## config.mk

```make
export PLATFORM = asap7
export DESIGN_NAME = gated_edge_counter_flat
export DESIGN_NICKNAME = d
export VERILOG_FILES = /design/src/rtl/gated_edge_counter_if.sv /design/src/rtl/gated_edge_counter.sv /design/src/flat_wrapper.sv
export SDC_FILE = /design/constraint.sdc
export NUM_CORES = 1
export LEC_CHECK = 0
export ABC_AREA = 1
export BUFFER_PORTS_ARGS = -buffer_cell BUFx2_ASAP7_75t_R
export CAP_MARGIN = 20
export CORE_ASPECT_RATIO = 0.75
export CORE_UTILIZATION = 58
export CORNER = TC
export DETAILED_ROUTE_END_ITERATION = 10
export PLACE_DENSITY = 0.87
export SYNTH_ARGS = -nofsm -noshare
export SYNTH_HDL_FRONTEND = slang
export SYNTH_SLANG_ARGS = --single-unit
```

## constraint.sdc

```tcl
# times in ps, capacitances in fF
create_clock -name pll_inst1_CLKOUT0 -period 290 [get_ports pll_inst1_CLKOUT0]
set_input_delay 14.5 -clock pll_inst1_CLKOUT0 [delete_from_list [all_inputs] [get_ports pll_inst1_CLKOUT0]]
set_output_delay 14.5 -clock pll_inst1_CLKOUT0 [all_outputs]
set_load 10 [all_outputs]
```

## src/rtl/gated_edge_counter_if.sv

```systemverilog
// Bus bundle for gated_edge_counter: pulse input, run/mode controls and measurement outputs.
// master drives controls and data_in; slave is the counter itself.
interface gated_edge_counter_if #(
    parameter int unsigned CNT_W = 16,
    parameter int unsigned LED_W = 4
);
    logic             en;
    logic [1:0]       mode;
    logic             data_in;
    logic             edge_pulse;
    logic [CNT_W-1:0] count_live;
    logic [CNT_W-1:0] result;
    logic             overflow;
    logic             result_valid;
    logic [LED_W-1:0] LED;
    logic             clk_out;

    modport master (
        output en, mode, data_in,
        input  edge_pulse, count_live, result, overflow, result_valid, LED, clk_out
    );

    modport slave (
        input  en, mode, data_in,
        output edge_pulse, count_live, result, overflow, result_valid, LED, clk_out
    );
endinterface

```

## src/rtl/gated_edge_counter.sv

```systemverilog
// Gated edge counter: counts selected data_in edges over GATE_CYCLES-clock windows.
// Optional macro COUNT_SAT_EN makes the window count saturate instead of wrap.
module gated_edge_counter #(
    parameter int unsigned CNT_W       = 16,
    parameter int unsigned GATE_CYCLES = 1000,
    parameter int unsigned SYNC_STAGES = 2,
    parameter int unsigned LED_W       = 4,
    parameter int unsigned DIV_HALF    = 1
) (
    input logic                  pll_inst1_CLKOUT0,
    input logic                  rst,
    gated_edge_counter_if.slave  bus
);
    localparam int unsigned GATE_W = (GATE_CYCLES > 2) ? $clog2(GATE_CYCLES) : 1;
    localparam int unsigned DIV_W  = (DIV_HALF > 1) ? $clog2(DIV_HALF) : 1;

    typedef enum logic [1:0] {StIdle, StCount, StLatch} state_t;

    logic clk;
    assign clk = pll_inst1_CLKOUT0;

    logic [SYNC_STAGES-1:0] sync_q;
    logic                   s_q, prev_q, edge_pulse_q;
    logic                   rise, fall, edge_sel;

    state_t            state_q;
    logic [GATE_W-1:0] gate_q;
    logic [CNT_W-1:0]  count_q, result_q;
    logic              window_ovf_q, overflow_q, result_valid_q;

    logic [CNT_W:0]    sum_wide;
    logic [CNT_W-1:0]  sum;
    logic              carry;

    logic [DIV_W-1:0]  div_q;
    logic              clk_out_q;

    assign rise = s_q & ~prev_q;
    assign fall = ~s_q & prev_q;

    always_comb begin
        edge_sel = 1'b0;
        case (bus.mode)
            2'b00:   edge_sel = rise;
            2'b01:   edge_sel = fall;
            2'b10:   edge_sel = rise | fall;
            default: edge_sel = 1'b0;
        endcase
    end

    // Synchroniser output is re-registered so edge_pulse lands SYNC_STAGES+1 clocks after capture.
    always_ff @(posedge clk or posedge rst) begin
        if (rst) begin
            sync_q       <= '0;
            s_q          <= 1'b0;
            prev_q       <= 1'b0;
            edge_pulse_q <= 1'b0;
        end else begin
            sync_q       <= {sync_q[SYNC_STAGES-2:0], bus.data_in};
            s_q          <= sync_q[SYNC_STAGES-1];
            prev_q       <= s_q;
            edge_pulse_q <= edge_sel;
        end
    end

    always_comb begin
        sum_wide = {1'b0, count_q} + {{CNT_W{1'b0}}, edge_pulse_q};
        carry    = sum_wide[CNT_W];
`ifdef COUNT_SAT_EN
        sum      = carry ? {CNT_W{1'b1}} : sum_wide[CNT_W-1:0];
`else
        sum      = sum_wide[CNT_W-1:0];
`endif
    end

    always_ff @(posedge clk or posedge rst) begin
        if (rst) begin
            state_q        <= StIdle;
            gate_q         <= '0;
            count_q        <= '0;
            window_ovf_q   <= 1'b0;
            result_q       <= '0;
            overflow_q     <= 1'b0;
            result_valid_q <= 1'b0;
        end else begin
            result_valid_q <= 1'b0;
            if (!bus.en) begin
                state_q      <= StIdle;
                gate_q       <= '0;
                count_q      <= '0;
                window_ovf_q <= 1'b0;
            end else begin
                unique case (state_q)
                    StIdle: state_q <= StCount;
                    StCount: begin
                        gate_q  <= gate_q + GATE_W'(1);
                        count_q <= sum;
                        if (carry) window_ovf_q <= 1'b1;
                        if (gate_q == GATE_W'(GATE_CYCLES - 2)) state_q <= StLatch;
                    end
                    // Closing-cycle edge goes into this window's total, not the next one.
                    StLatch: begin
                        result_q       <= sum;
                        overflow_q     <= window_ovf_q | carry;
                        result_valid_q <= 1'b1;
                        gate_q         <= '0;
                        count_q        <= '0;
                        window_ovf_q   <= 1'b0;
                        state_q        <= StCount;
                    end
                    default: state_q <= StIdle;
                endcase
            end
        end
    end

    always_ff @(posedge clk or posedge rst) begin
        if (rst) begin
            div_q     <= '0;
            clk_out_q <= 1'b0;
        end else if (div_q == DIV_W'(DIV_HALF - 1)) begin
            div_q     <= '0;
            clk_out_q <= ~clk_out_q;
        end else begin
            div_q     <= div_q + DIV_W'(1);
        end
    end

    assign bus.edge_pulse   = edge_pulse_q;
    assign bus.count_live   = count_q;
    assign bus.result       = result_q;
    assign bus.overflow     = overflow_q;
    assign bus.result_valid = result_valid_q;
    assign bus.LED          = ~result_q[LED_W-1:0];
    assign bus.clk_out      = clk_out_q;
endmodule

```

## src/flat_wrapper.sv

```systemverilog
// flat-port wrapper written by rule: the top's interface ports become plain ports
module gated_edge_counter_flat 
#(
    parameter int unsigned CNT_W       = 16,
    parameter int unsigned GATE_CYCLES = 1000,
    parameter int unsigned SYNC_STAGES = 2,
    parameter int unsigned LED_W       = 4,
    parameter int unsigned DIV_HALF    = 1
)
  (pll_inst1_CLKOUT0, rst, bus_en, bus_mode, bus_data_in, bus_edge_pulse, bus_count_live, bus_result, bus_overflow, bus_result_valid, bus_LED, bus_clk_out);
  gated_edge_counter_if #(.CNT_W(CNT_W), .LED_W(LED_W)) bus_i ();
  input logic pll_inst1_CLKOUT0;
  input logic rst;
  input wire logic [$bits(bus_i.en)-1:0] bus_en;
  input wire logic [$bits(bus_i.mode)-1:0] bus_mode;
  input wire logic [$bits(bus_i.data_in)-1:0] bus_data_in;
  output wire logic [$bits(bus_i.edge_pulse)-1:0] bus_edge_pulse;
  output wire logic [$bits(bus_i.count_live)-1:0] bus_count_live;
  output wire logic [$bits(bus_i.result)-1:0] bus_result;
  output wire logic [$bits(bus_i.overflow)-1:0] bus_overflow;
  output wire logic [$bits(bus_i.result_valid)-1:0] bus_result_valid;
  output wire logic [$bits(bus_i.LED)-1:0] bus_LED;
  output wire logic [$bits(bus_i.clk_out)-1:0] bus_clk_out;
  assign bus_i.en = bus_en;
  assign bus_i.mode = bus_mode;
  assign bus_i.data_in = bus_data_in;
  assign bus_edge_pulse = bus_i.edge_pulse;
  assign bus_count_live = bus_i.count_live;
  assign bus_result = bus_i.result;
  assign bus_overflow = bus_i.overflow;
  assign bus_result_valid = bus_i.result_valid;
  assign bus_LED = bus_i.LED;
  assign bus_clk_out = bus_i.clk_out;
  gated_edge_counter #(.CNT_W(CNT_W), .GATE_CYCLES(GATE_CYCLES), .SYNC_STAGES(SYNC_STAGES), .LED_W(LED_W), .DIV_HALF(DIV_HALF)) u_core (.pll_inst1_CLKOUT0(pll_inst1_CLKOUT0), .rst(rst), .bus(bus_i));
endmodule
```

# Yosys cells after proc, flatten, opt, wreduce, memory -nomap -nowiden
# Index checks and enable logic that the tools add are counted.
[word_totals]
in_bits = 6
ramBits = 0
ff_bits = 54
output_inout_bits = 40
n_memories = 0
latch_bits = 0
wordCells = 51
romBits = 0
[op_classes]
n_eq_ne = 8
addsub = 3
multipliers = 0
n_lt_le_gt_ge = 0
mux = 14
n_div = 0
n_shift = 0
bitwise_logic = 8
reduce_logical = 5
[op_table]
columns = ["operator", "count"]
rows = [
  ["16-bit case mux with 2 select lines", 1],
  ["10-bit case mux with 2 select lines", 1],
  ["16-bit by 1-bit adder with 17-bit output", 1],
  ["16-bit 2-to-1 mux", 1],
  ["10-bit by 1-bit adder with 10-bit output, second input constant", 1],
  ["10-bit equality test, second input constant", 1],
  ["10-bit 2-to-1 mux", 1],
  ["3-bit by 2-bit != test with 1-bit output, second input constant", 2],
  ["1-bit 2-to-1 mux", 5],
  ["2-bit by 1-bit equality test with 1-bit output, second input constant", 2],
  ["2-bit equality test, second input constant", 2],
  ["2-bit logical NOT", 2],
  ["2-bit 2-to-1 mux", 2],
  ["4-bit NOT", 1],
  ["2-bit case mux with 2 select lines", 1],
  ["2-bit AND reduction", 2],
  ["3-bit by 1-bit != test with 1-bit output, second input constant", 1],
  ["1-bit NOT", 3],
  ["1-bit case mux with 3 select lines", 1],
  ["1-bit AND", 2],
  ["1-bit OR", 2],
  ["1-bit case mux with 2 select lines", 1],
  ["2-bit OR reduction", 1],
  ["1-bit adder, second input constant", 1],
]

# Logic depth before layout (Yosys ltp)
# Gate-level depths: netlist of run 1.
[logic_depth]
word_depth = 4
depth_mapped = 8
ltp_nobuf = 7

# Worst setup path before layout of run 1
# OpenSTA, ideal clock, no wires.
[synth_timing]
kind = "register to register"
from = "register u_core.count_q[5], in the netlist u_core.bus.count_live[5]"
to = "register u_core.count_q[14], in the netlist u_core.bus.count_live[14]"
t_arrival_ps = 222.5
path_buffers = 0
path_stages_with_launch = 7
required_time_ps = 263.2
period_less_slack_ps = 249.2
setup_ps = 26.8
setup_slack_ps = 40.8
path_cell_list = "DFFASRHQNx1 > INVx2 > NAND2x1 > NOR2x1 > NAND2x1 > XOR2x2 > OAI21x1"
[synth_between]
elab_chain_cells = 3
[synth_lines]
columns = ["item", "line", "rtl"]
rows = [
  ["start: declaration", "gated_edge_counter.sv:28", "logic [CNT_W-1:0] count_q, result_q;"],
  ["start signal: assignment", "gated_edge_counter.sv:97", "count_q <= sum;"],
  ["16-bit by 1-bit adder with 17-bit output", "gated_edge_counter.sv:67", "sum_wide = {1'b0, count_q} + {{CNT_W{1'b0}}, edge_pulse_q};"],
  ["16-bit case mux with 2 select lines", "gated_edge_counter.sv:93", "unique case (state_q)"],
  ["16-bit 2-to-1 mux", "gated_edge_counter.sv:87", "if (!bus.en) begin"],
]
# No other way between the ends.
# A chain may end at the register's enable or synchronous reset.

# Final worst setup path of run 1
[layout_timing]
from = "register u_core.edge_pulse_q, in the netlist u_core.bus.edge_pulse"
to = "register u_core.count_q[14], in the netlist u_core.bus.count_live[14]"
[layout_between]
elab_chain_cells = 3
[layout_lines]
columns = ["item", "line", "rtl"]
rows = [
  ["start: declaration", "gated_edge_counter.sv:23", "logic s_q, prev_q, edge_pulse_q;"],
  ["start signal: assignment", "gated_edge_counter.sv:62", "edge_pulse_q <= edge_sel;"],
  ["16-bit by 1-bit adder with 17-bit output", "gated_edge_counter.sv:67", ""],
  ["16-bit case mux with 2 select lines", "gated_edge_counter.sv:93", ""],
  ["16-bit 2-to-1 mux", "gated_edge_counter.sv:87", ""],
]
# No other way between the ends.

==> metrics.csv, run 1 <==
metric,value,unit
Clk Tree Root Cell,BUFx2,
I/O Buffers,45,
crit path DAT,295,ps
clock slew at reported path FFs,43,ps
f_max,3870,MHz
fin nets,410,
htree depth,2,
total wire length,723,microns
# IOs,46,
largest family of logic cells by synthesized area,simple AND/OR/NAND/NOR gates,
Syn Area/Cell,0.146,sq um
Crit. End Element,flop,
outcome,"finished, final reports clean",
Total Routing Usage GR,0.0835,
P&R area growth vs syn,20.0,%
routed wire length on M3,350,microns
Period minus WS final,258,ps
simple-gate portion of the synthesized area,0.241,
total negative slack,0,ps
final setup fails,0,
Die H,9.39,microns
final-report hold violation count,0,
post-CTS setup buffers,0,
Netlist cell types,29,
Startpoint Class,flop,
worst hold path class,primary input to flop,
clock tree from TritonCTS,built,
first-pass GRT wire length,1.19,mm
RSZ-0062 raised after global routing,false,
CP cell instances,NOR2x2 -> NAND2x2 -> NOR2x1 -> NAND2x1 -> XOR2x2 -> OAI21x1,
clock buffer depth,2,
area taken by multi-input logic gates,19.0,sq um
Post-Syn Instances,290,
period utilization,0.891,
DR vias/cell,6.15,
pin count of the biggest net entering global routing,37,
compound-cell area share of the yosys netlist,0.153,
"Slew Viols, Final",0,
"Slowest-stage cell, CP",DFFASRHQNx1,
Peak VDD IR,2.22,mV
DR top layer,M5,
Synth warnings,1,
Leak Pwr,36.8,nW
pre-CTS setup slack,38.9,ps
Avg WL per Cell,1.58,microns
WL M4,90,microns
Die ar.,111,sq um
Num CTS Buffers,5,
via count,2809,
Fillers,379,
clock skew,6.18,ps
Pre-Repair DR Iteration Count,3,
crit-path max cell delay,84,ps
FF+latch area,20.1,sq um
WHS,3.72,ps
# diodes,0,
Final ANT Viol Nets,0,
post-cts sizing count,0,
global placement routability congestion,0.565,
Post-Syn Area,42.2,sq um
Tightest Pin Transition,159,ps
Clock Latency Late Sink,57,ps
Die W,11.9,microns
crit path kind,flop to flop,
core area,71.3,sq um
Seq cells post-synth,53,
CTS Hold Bufs,11,
max-cap viol count,0,
# rows,27,
adder-cell share of the synthesized area,0,
CP max FO,4,
Final Worst Setup Slack,31.6,ps
post-detail-place hpwl,539,microns
Initial Util,0.592,
post-synthesis xor/xnor area fraction,0.0542,
grt total ovfl,0,
P per Cell Area,5580,mW/mm^2
DRC,0,
sequential share of the synthesized area,0.476,
initial drt markers,66,
M2 WL,268,microns
normalized max-slew margin,0.504,
worst path required time,327,ps
clk sink count,53,
vias in the first global route,2535,
share of layout cells above drive strength 1,0.280,
-- power by group --
part	internal, W	switching, W
Sequential	0.000133	0.00000463
Combinational	0.0000152	0.0000343
Clock	0.0000323	0.0000630
Total	0.000181	0.000102
-- cell usage in the layout, fill, tap and decap left out, types with 2 or more instances in the layout --
master and instances:
BUFx2 61, DFFASRHQNx1 53, TIEHIx1 53, INVx1 49
NOR2x1 39, NAND2x1 28, OAI21x1 16, AOI21x1 15
AO21x1 12, XOR2x2 11, NOR2x2 10, AND2x2 7
NAND2x2 6, INVx2 6, AND3x1 6, OAI22x1 6
BUFx3 5, AO32x1 4, XOR2x1 3, NAND3x1 2
AO22x1 2
-- metrics by stage --
step	cells	util	power, W	area [sq um]
after CTS	457	0.711	0.000284	50.7
after global placement	440	0.692	0.000189	49.3
final	457	0.711	0.000283	50.7
after floorplan	342	-	0.000183	44.5
after detailed placement	440	0.692	0.000190	49.3
after global routing	457	0.711	0.000292	50.7
-- area by class of cell --
type / instances / share of cell area
sequential: 53 / 0.397
multi-input combinational: 174 / 0.374
timing repair buffer: 62 / 0.0921
inverter: 55 / 0.0492
tie: 53 / 0.0458
tap: 54 / 0.0311
clock buffer: 6 / 0.0112
-- layer usage --
metal | vias up | track usage
M6 | 0 | 0
M4 | 24 | 0.0304
M2 | 1534 | 0.205
M7 | - | 0
M3 | 190 | 0.158
M1 | 1061 | -
M5 | 0 | 0.0164
-- Yosys cell counts --
library cell / instances / share of area
OAI22x1: 6 / 0.021
AOI21x1: 15 / 0.041
NAND2x2: 6 / 0.021
BUFx6f: 1 / 0.0035
NOR2x2: 10 / 0.035
INVx1: 50 / 0.052
AO21x2: 1 / 0.0024
AND2x2: 7 / 0.015
TIEHIx1: 1 / 0.0010
NAND3x1: 2 / 0.0076
BUFx2: 2 / 0.0035
DFFASRHQNx1: 53 / 0.48
AND4x1: 1 / 0.0024
OAI21x1: 16 / 0.044
OA21x2: 1 / 0.0024
INVx2: 5 / 0.0069
AO32x1: 4 / 0.011
NAND2x1: 28 / 0.058
AO22x1: 2 / 0.0062
OR3x1: 1 / 0.0021
AND2x4: 1 / 0.0035
OR2x2: 1 / 0.0021
AND3x1: 6 / 0.012
OR4x2: 1 / 0.0028
BUFx3: 4 / 0.0083
XOR2x1: 3 / 0.012
AO21x1: 12 / 0.025
XOR2x2: 11 / 0.042
NOR2x1: 39 / 0.081
-- sequential cells by signal (all words and copies together), names as in the netlist --
register                 cells
u_core.bus.count_live       16
u_core.bus.result           16
u_core.gate_q               10
u_core.state_q               2
u_core.sync_q                2
u_core.bus.clk_out           1
u_core.bus.edge_pulse        1
u_core.bus.overflow          1
u_core.bus.result_valid      1
u_core.prev_q                1
u_core.s_q                   1
u_core.window_ovf_q          1
-- critical path: cells and delay by family, from the launching register on --
| kind | cells | cell delay [ps] |
|---|---|---|
| xor gates and xnor gates | 1 | 33 |
| and+or+nand+nor | 4 | 106 |
| AOI/OAI and AO/OA | 1 | 13 |
| DFF | 1 | 84 |
-- cells by family after synthesis --
kind of cell | Yosys count
buffers and inverters | 62
AO/OA/AOI/OAI | 57
other | 1
XOR/XNOR | 14
flip-flops | 53
AND/OR/NAND/NOR | 103
-- final timing paths --
check / startpoint / end / slack (ps) / cells past startpoint
setup / recovery: u_core.bus.edge_pulse / u_core.bus.count_live[14] / 32 / 6
hold / removal: bus_en / u_core.state_q[0] / 4 / 4
setup reg to reg: u_core.bus.edge_pulse / u_core.bus.count_live[14] / 32 / 6
hold reg to reg: u_core.sync_q[0] / u_core.sync_q[1] / 44 / 1
max in group asynchronous: rst / u_core.bus.count_live[0] / 195 / 4
min in group asynchronous: rst / u_core.bus.clk_out / 4 / 3
Power figures use the tool's default switching activity.
==> run 2: changes to the inputs <==
BUFFER_PORTS_ARGS = -buffer_cell BUFx4_ASAP7_75t_R   (was -buffer_cell BUFx2_ASAP7_75t_R)
clock period = 250 ps   (was 290 ps; I/O delays follow)
==> run 2 against run 1 <==
Effect of this change:
- sequential cell count unchanged
- critical path depth unchanged
- utilization increased by 3.5 points
- power increased by 18%
- final cell count increased by 2.4%
- maximum frequency increased by 5.7%
- setup slack got worse by 26 ps
- non-clock buffer count increased by 11
- die area unchanged
- register-to-register slack got worse by 26 ps
- critical path type unchanged
- critical endpoint is now u_core.bus.result[9]
- largest power group unchanged
- highest routed layer unchanged
==> metrics.csv, run 2 (synthesis results as in run 1) <==
metric,value,unit
htree depth,2,
Peak VDD IR,3.28,mV
WL M4,87,microns
clock buffer depth,2,
most frequent cells in the layout,"53 x DFFASRHQNx1, 53 x TIEHIx1, 49 x INVx1",
Tightest Pin Transition,94.3,ps
grt total ovfl,0,
total negative slack,0,ps
Leak Pwr,43.5,nW
total wire length,723,microns
Clk Tree Root Cell,BUFx2,
routed wire length on M3,351,microns
worst path required time,288,ps
first-pass GRT wire length,1.21,mm
fin nets,421,
clock skew,5.95,ps
DR vias/cell,5.96,
share of layout cells above drive strength 1,0.302,
Die W,11.9,microns
DRC,0,
Pre-Repair DR Iteration Count,2,
outcome,"finished, final reports clean",
CP max FO,5,
post-detail-place hpwl,553,microns
P per Cell Area,6260,mW/mm^2
global placement routability congestion,0.539,
Final Util,0.746,
final-report hold violation count,0,
total chip power,0.000333,W
Final ANT Viol Nets,0,
core area,71.3,sq um
initial drt markers,77,
Die H,9.39,microns
I/O Buffers,45,
Initial Util,0.592,
Avg WL per Cell,1.54,microns
final setup fails,0,
Crit. End Element,flop,
pin count of the biggest net entering global routing,54,
"Slew Viols, Final",0,
clock tree from TritonCTS,built,
Period minus WS final,244,ps
crit path kind,flop to flop,
# diodes,0,
Num CTS Buffers,5,
Clock Latency Late Sink,57,ps
M2 WL,269,microns
crit path DAT,282,ps
Total Routing Usage GR,0.0836,
max-cap viol count,0,
# IOs,46,
RSZ-0062 raised after global routing,false,
clk sink count,53,
Placed Area,51.4,sq um
normalized max-slew margin,0.705,
vias in the first global route,2594,
clock slew at reported path FFs,44,ps
worst hold path class,primary input to flop,
f_max,4090,MHz
via count,2787,
P&R area growth vs syn,26.0,%
period utilization,0.978,
Final Cell Area,53.2,sq um
Die ar.,111,sq um
# rows,27,
Startpoint Class,flop,
-- run 2: cell types whose count changed in the layout (fill, tap and decap cells not counted) --
cell | previous run | this run
NOR2x1 | 39 | 38
BUFx6f | 1 | 2
NOR2x2 | 10 | 11
BUFx10 | 1 | 2
BUFx3 | 5 | 14
BUFx4 | 0 | 45
BUFx2 | 61 | 16
-- run 2: layout make-up --
cell class                 instances  area [sq um]
clock buffer                       6         0.569
fill                             363          18.1
inverter                          55          2.49
multi-input combinational        174          19.0
sequential                        53          20.1
tap                               54          1.57
tie                               53          2.32
timing repair buffer              73          7.12
-- run 2: worst max-delay path, cell delays in order (launching register included) --
cell and delay (ps):
DFFASRHQNx1 79, NOR2x1 28, NAND2x2 22, NOR2x2 30
NAND2x2 18, XOR2x1 30, AOI21x1 16
-- run 2: stage by stage --
stage,hold WS (ps),instances,setup slack [ps]
floorplan,2.12,342,0.767
global placement,25.0,447,14.5
detailed placement,25.1,447,6.76
CTS,1.57,463,5.47
global route,1.03,468,0.580
finish,3.97,468,5.55
-- run 2: metal layers --
metal	global-route usage	part of all wire
M2	0.202	0.37
M3	0.160	0.49
M4	0.0304	0.12
M5	0.0171	0.019
M6	0	0
M7	0	0
-- run 2: worst paths after layout --
kind,start,end,slack [ps],depth (start not counted)
hold / removal,bus_en,u_core.state_q[0],4,4
min in group asynchronous,rst,u_core.bus.result[9],15,5
setup / recovery,u_core.bus.count_live[2],u_core.bus.result[9],6,6
hold reg to reg,u_core.sync_q[0],u_core.sync_q[1],44,1
setup reg to reg,u_core.bus.count_live[2],u_core.bus.result[9],6,6
max in group asynchronous,rst,u_core.bus.result[2],198,5
-- run 2: what timing repair did --
item,in CTS,in global routing
endpoints found under the setup margin,0,5
setup buffers,0,4
hold buffers,10,1
endpoints found under the hold margin,59,3
resized for setup,0,1
-- run 2: where the power goes --
| group | internal, W | total [W] | switching [W] |
|---|---|---|---|
| registers | 0.000155 | 0.000159 | 0.00000472 |
| clock network | 0.0000375 | 0.000110 | 0.0000728 |
| logic | 0.0000223 | 0.0000633 | 0.0000410 |
| total | 0.000214 | 0.000333 | 0.000119 |
==> run 3: changes to the inputs <==
ABC_AREA = not set   (was 1)
==> run 3 against run 2 <==
Effect of this change:
- the run now ends with setup timing unresolved
- setup slack lost 24 ps
- wire length increased by 18%
- sequential cell count stayed put
- design area up 3.5%
- critical path type unchanged
- highest routed layer unchanged
==> metrics.csv, run 3 <==
metric,value,unit
outcome,finished with violations,
failing checks,setup timing,
worst hold path class,primary input to flop,
Seq cells post-synth,53,
Leak Pwr,51.2,nW
"Slowest-stage cell, CP",DFFASRHQNx1,
share of layout cells above drive strength 1,0.353,
routed wire length on M3,431,microns
Startpoint Class,flop,
Pre-Repair DR Iteration Count,4,
"Slew Viols, Final",0,
clock buffer depth,2,
area taken by multi-input logic gates,17.9,sq um
f_max,3730,MHz
Synth area leaders,"DFFASRHQNx1 48%, OAI21x1 5.9%, INVx1 5.3%",
reg-to-reg setup timing slack,-18,ps
# diodes,0,
Synth async-reset ratio,1.00,
sequential share of the synthesized area,0.485,
cells on worst reg2reg path,5,
Yosys top cell by area,DFFASRHQNx1,
CP max FO,8,
vias in the first global route,2940,
worst r2r dst,u_core.bus.count_live[6],
Avg WL per Cell,1.75,microns
Peak VDD IR,2.92,mV
commonest cells in the netlist,"53 x DFFASRHQNx1, 50 x INVx1, 22 x AO21x1",
Num CTS Buffers,5,
P per Cell Area,6380,mW/mm^2
clock skew,7.09,ps
Clk Tree Root Cell,BUFx2,
htree depth,2,
WL M4,105,microns
# IOs,46,
final setup fails,22,
Syn Area/Cell,0.144,sq um
DR vias/cell,6.61,
clock tree from TritonCTS,built,
WHS Endpoint,u_core.gate_q[6],
Die H,9.32,microns
Netlist cell types,34,
max-cap viol count,0,
global placement routability congestion,0.561,
Final Worst Setup Slack,-18.3,ps
core area,68.2,sq um
Initial Util,0.608,
crit-path max cell delay,70,ps
most frequent cells in the layout,"53 x DFFASRHQNx1, 53 x TIEHIx1, 49 x INVx1",
fin nets,441,
Total Routing Usage GR,0.0960,
hold depth,3,
Post-Syn Area,41.5,sq um
pin count of the biggest net entering global routing,28,
RSZ-0062 raised after global routing,true,
"count leader, synth",DFFASRHQNx1,
worst path required time,306,ps
Tightest Pin Transition,126,ps
top-area cell type share of the netlist area,0.485,
final-report hold violation count,0,
Die W,11.8,microns
normalized max-slew margin,0.608,
crit path kind,flop to flop,
DRC,0,
grt total ovfl,0,
FF+latch area,20.1,sq um
clk sink count,53,
worst r2r src,u_core.bus.count_live[3],
Period minus WS final,268,ps
CP cell instances,OR5x1 -> BUFx3 -> OR3x1 -> XNOR2x1 -> AO32x1,
Fillers,322,
"Top FF cell, synth",DFFASRHQNx1,
Clock Latency Late Sink,59,ps
Synth warnings,1,
P&R area growth vs syn,32.7,%
clock slew at reported path FFs,48,ps
total negative slack,-212,ps
Final ANT Viol Nets,0,
M2 WL,298,microns
total chip power,0.000351,W
first-pass GRT wire length,1.37,mm
post-detail-place hpwl,649,microns
hold path startpoint,bus_en,
total wire length,852,microns
period utilization,1.07,
Final Util,0.806,
initial drt markers,117,
Crit. End Element,flop,
Post-Syn Instances,288,
I/O Buffers,45,
via count,3225,
# rows,26,
Die ar.,110,sq um
crit path DAT,324,ps
run 3: where the power goes:
| part | switching [W] | leakage [nW] | total, W | internal [W] |
|---|---|---|---|---|
| registers | 0.00000369 | 8.46 | 0.000171 | 0.000168 |
| clock network | 0.0000779 | 0.580 | 0.000108 | 0.0000304 |
| logic | 0.0000430 | 42.2 | 0.0000715 | 0.0000285 |
| total | 0.000125 | 51.2 | 0.000351 | 0.000227 |
run 3: worst max-delay path by stage:
stage / start / end / slack [ps]
after global routing: u_core.bus.count_live[3] / u_core.bus.count_live[6] / -21
after global placement: u_core.bus.count_live[3] / u_core.bus.overflow / -12
after detailed placement: u_core.bus.count_live[3] / u_core.bus.overflow / -16
after floorplan: u_core.bus.count_live[3] / u_core.bus.count_live[12] / -35
final: u_core.bus.count_live[3] / u_core.bus.count_live[6] / -18
after CTS: u_core.bus.edge_pulse / u_core.bus.overflow / -16
run 3: kinds of logic after synthesis:
logic type,after synthesis,synth area share
buffers and inverters,67,0.0858
other,1,0.00105
AO/OA/AOI/OAI,79,0.218
flip-flops,53,0.485
XOR/XNOR,6,0.0246
AND/OR/NAND/NOR,82,0.186
run 3: area by class of cell:
| cell class | instances | area share |
|---|---|---|
| clock buffer | 7 | 0.00927 |
| clock inverter | 1 | 0.00159 |
| inverter | 50 | 0.0400 |
| multi-input combinational | 167 | 0.325 |
| sequential | 53 | 0.365 |
| tap | 52 | 0.0276 |
| tie | 53 | 0.0421 |
| timing repair buffer | 105 | 0.189 |
run 3: stage by stage:
| stage | setup slack, ps | cell area (sq um) | hold slack, ps | instances |
|---|---|---|---|---|
| 6_report | -18.3 | 55.0 | 3.13 | 488 |
| 5_1_grt | -20.8 | 55.0 | 0.959 | 488 |
| 4_1_cts | -15.7 | 54.4 | 1.98 | 484 |
| 3_5_place_dp | -15.9 | 52.8 | 25.3 | 463 |
| 3_3_place_gp | -11.7 | 52.8 | 25.1 | 463 |
| 2_1_floorplan | -35.0 | 43.9 | 2.12 | 340 |
run 3: layer usage:
layer,GRT usage,up-vias,part of all wire
M1,-,1211,-
M2,0.227,1747,0.35
M3,0.200,229,0.51
M4,0.0247,38,0.12
M5,0.0165,0,0.020
M6,0,0,0
M7,0,-,0
run 3: what timing repair did:
item / in CTS / in global routing
hold buffers: 10 / 0
endpoints found under the hold margin: 33 / 0
endpoints found under the setup margin: 17 / 26
setup buffers: 3 / 4
pin swaps: 3 / 7
gates resized for setup: 1 / 3
run 3: worst max-delay path, delay by kind of cell, from the launching register on:
| kind | cells | cell delay (ps) |
|---|---|---|
| AOI/OAI and AO/OA | 1 | 33 |
| xor gates and xnor gates | 1 | 25 |
| buffers and inverters | 1 | 35 |
| DFF | 1 | 70 |
| and+or+nand+nor | 2 | 103 |
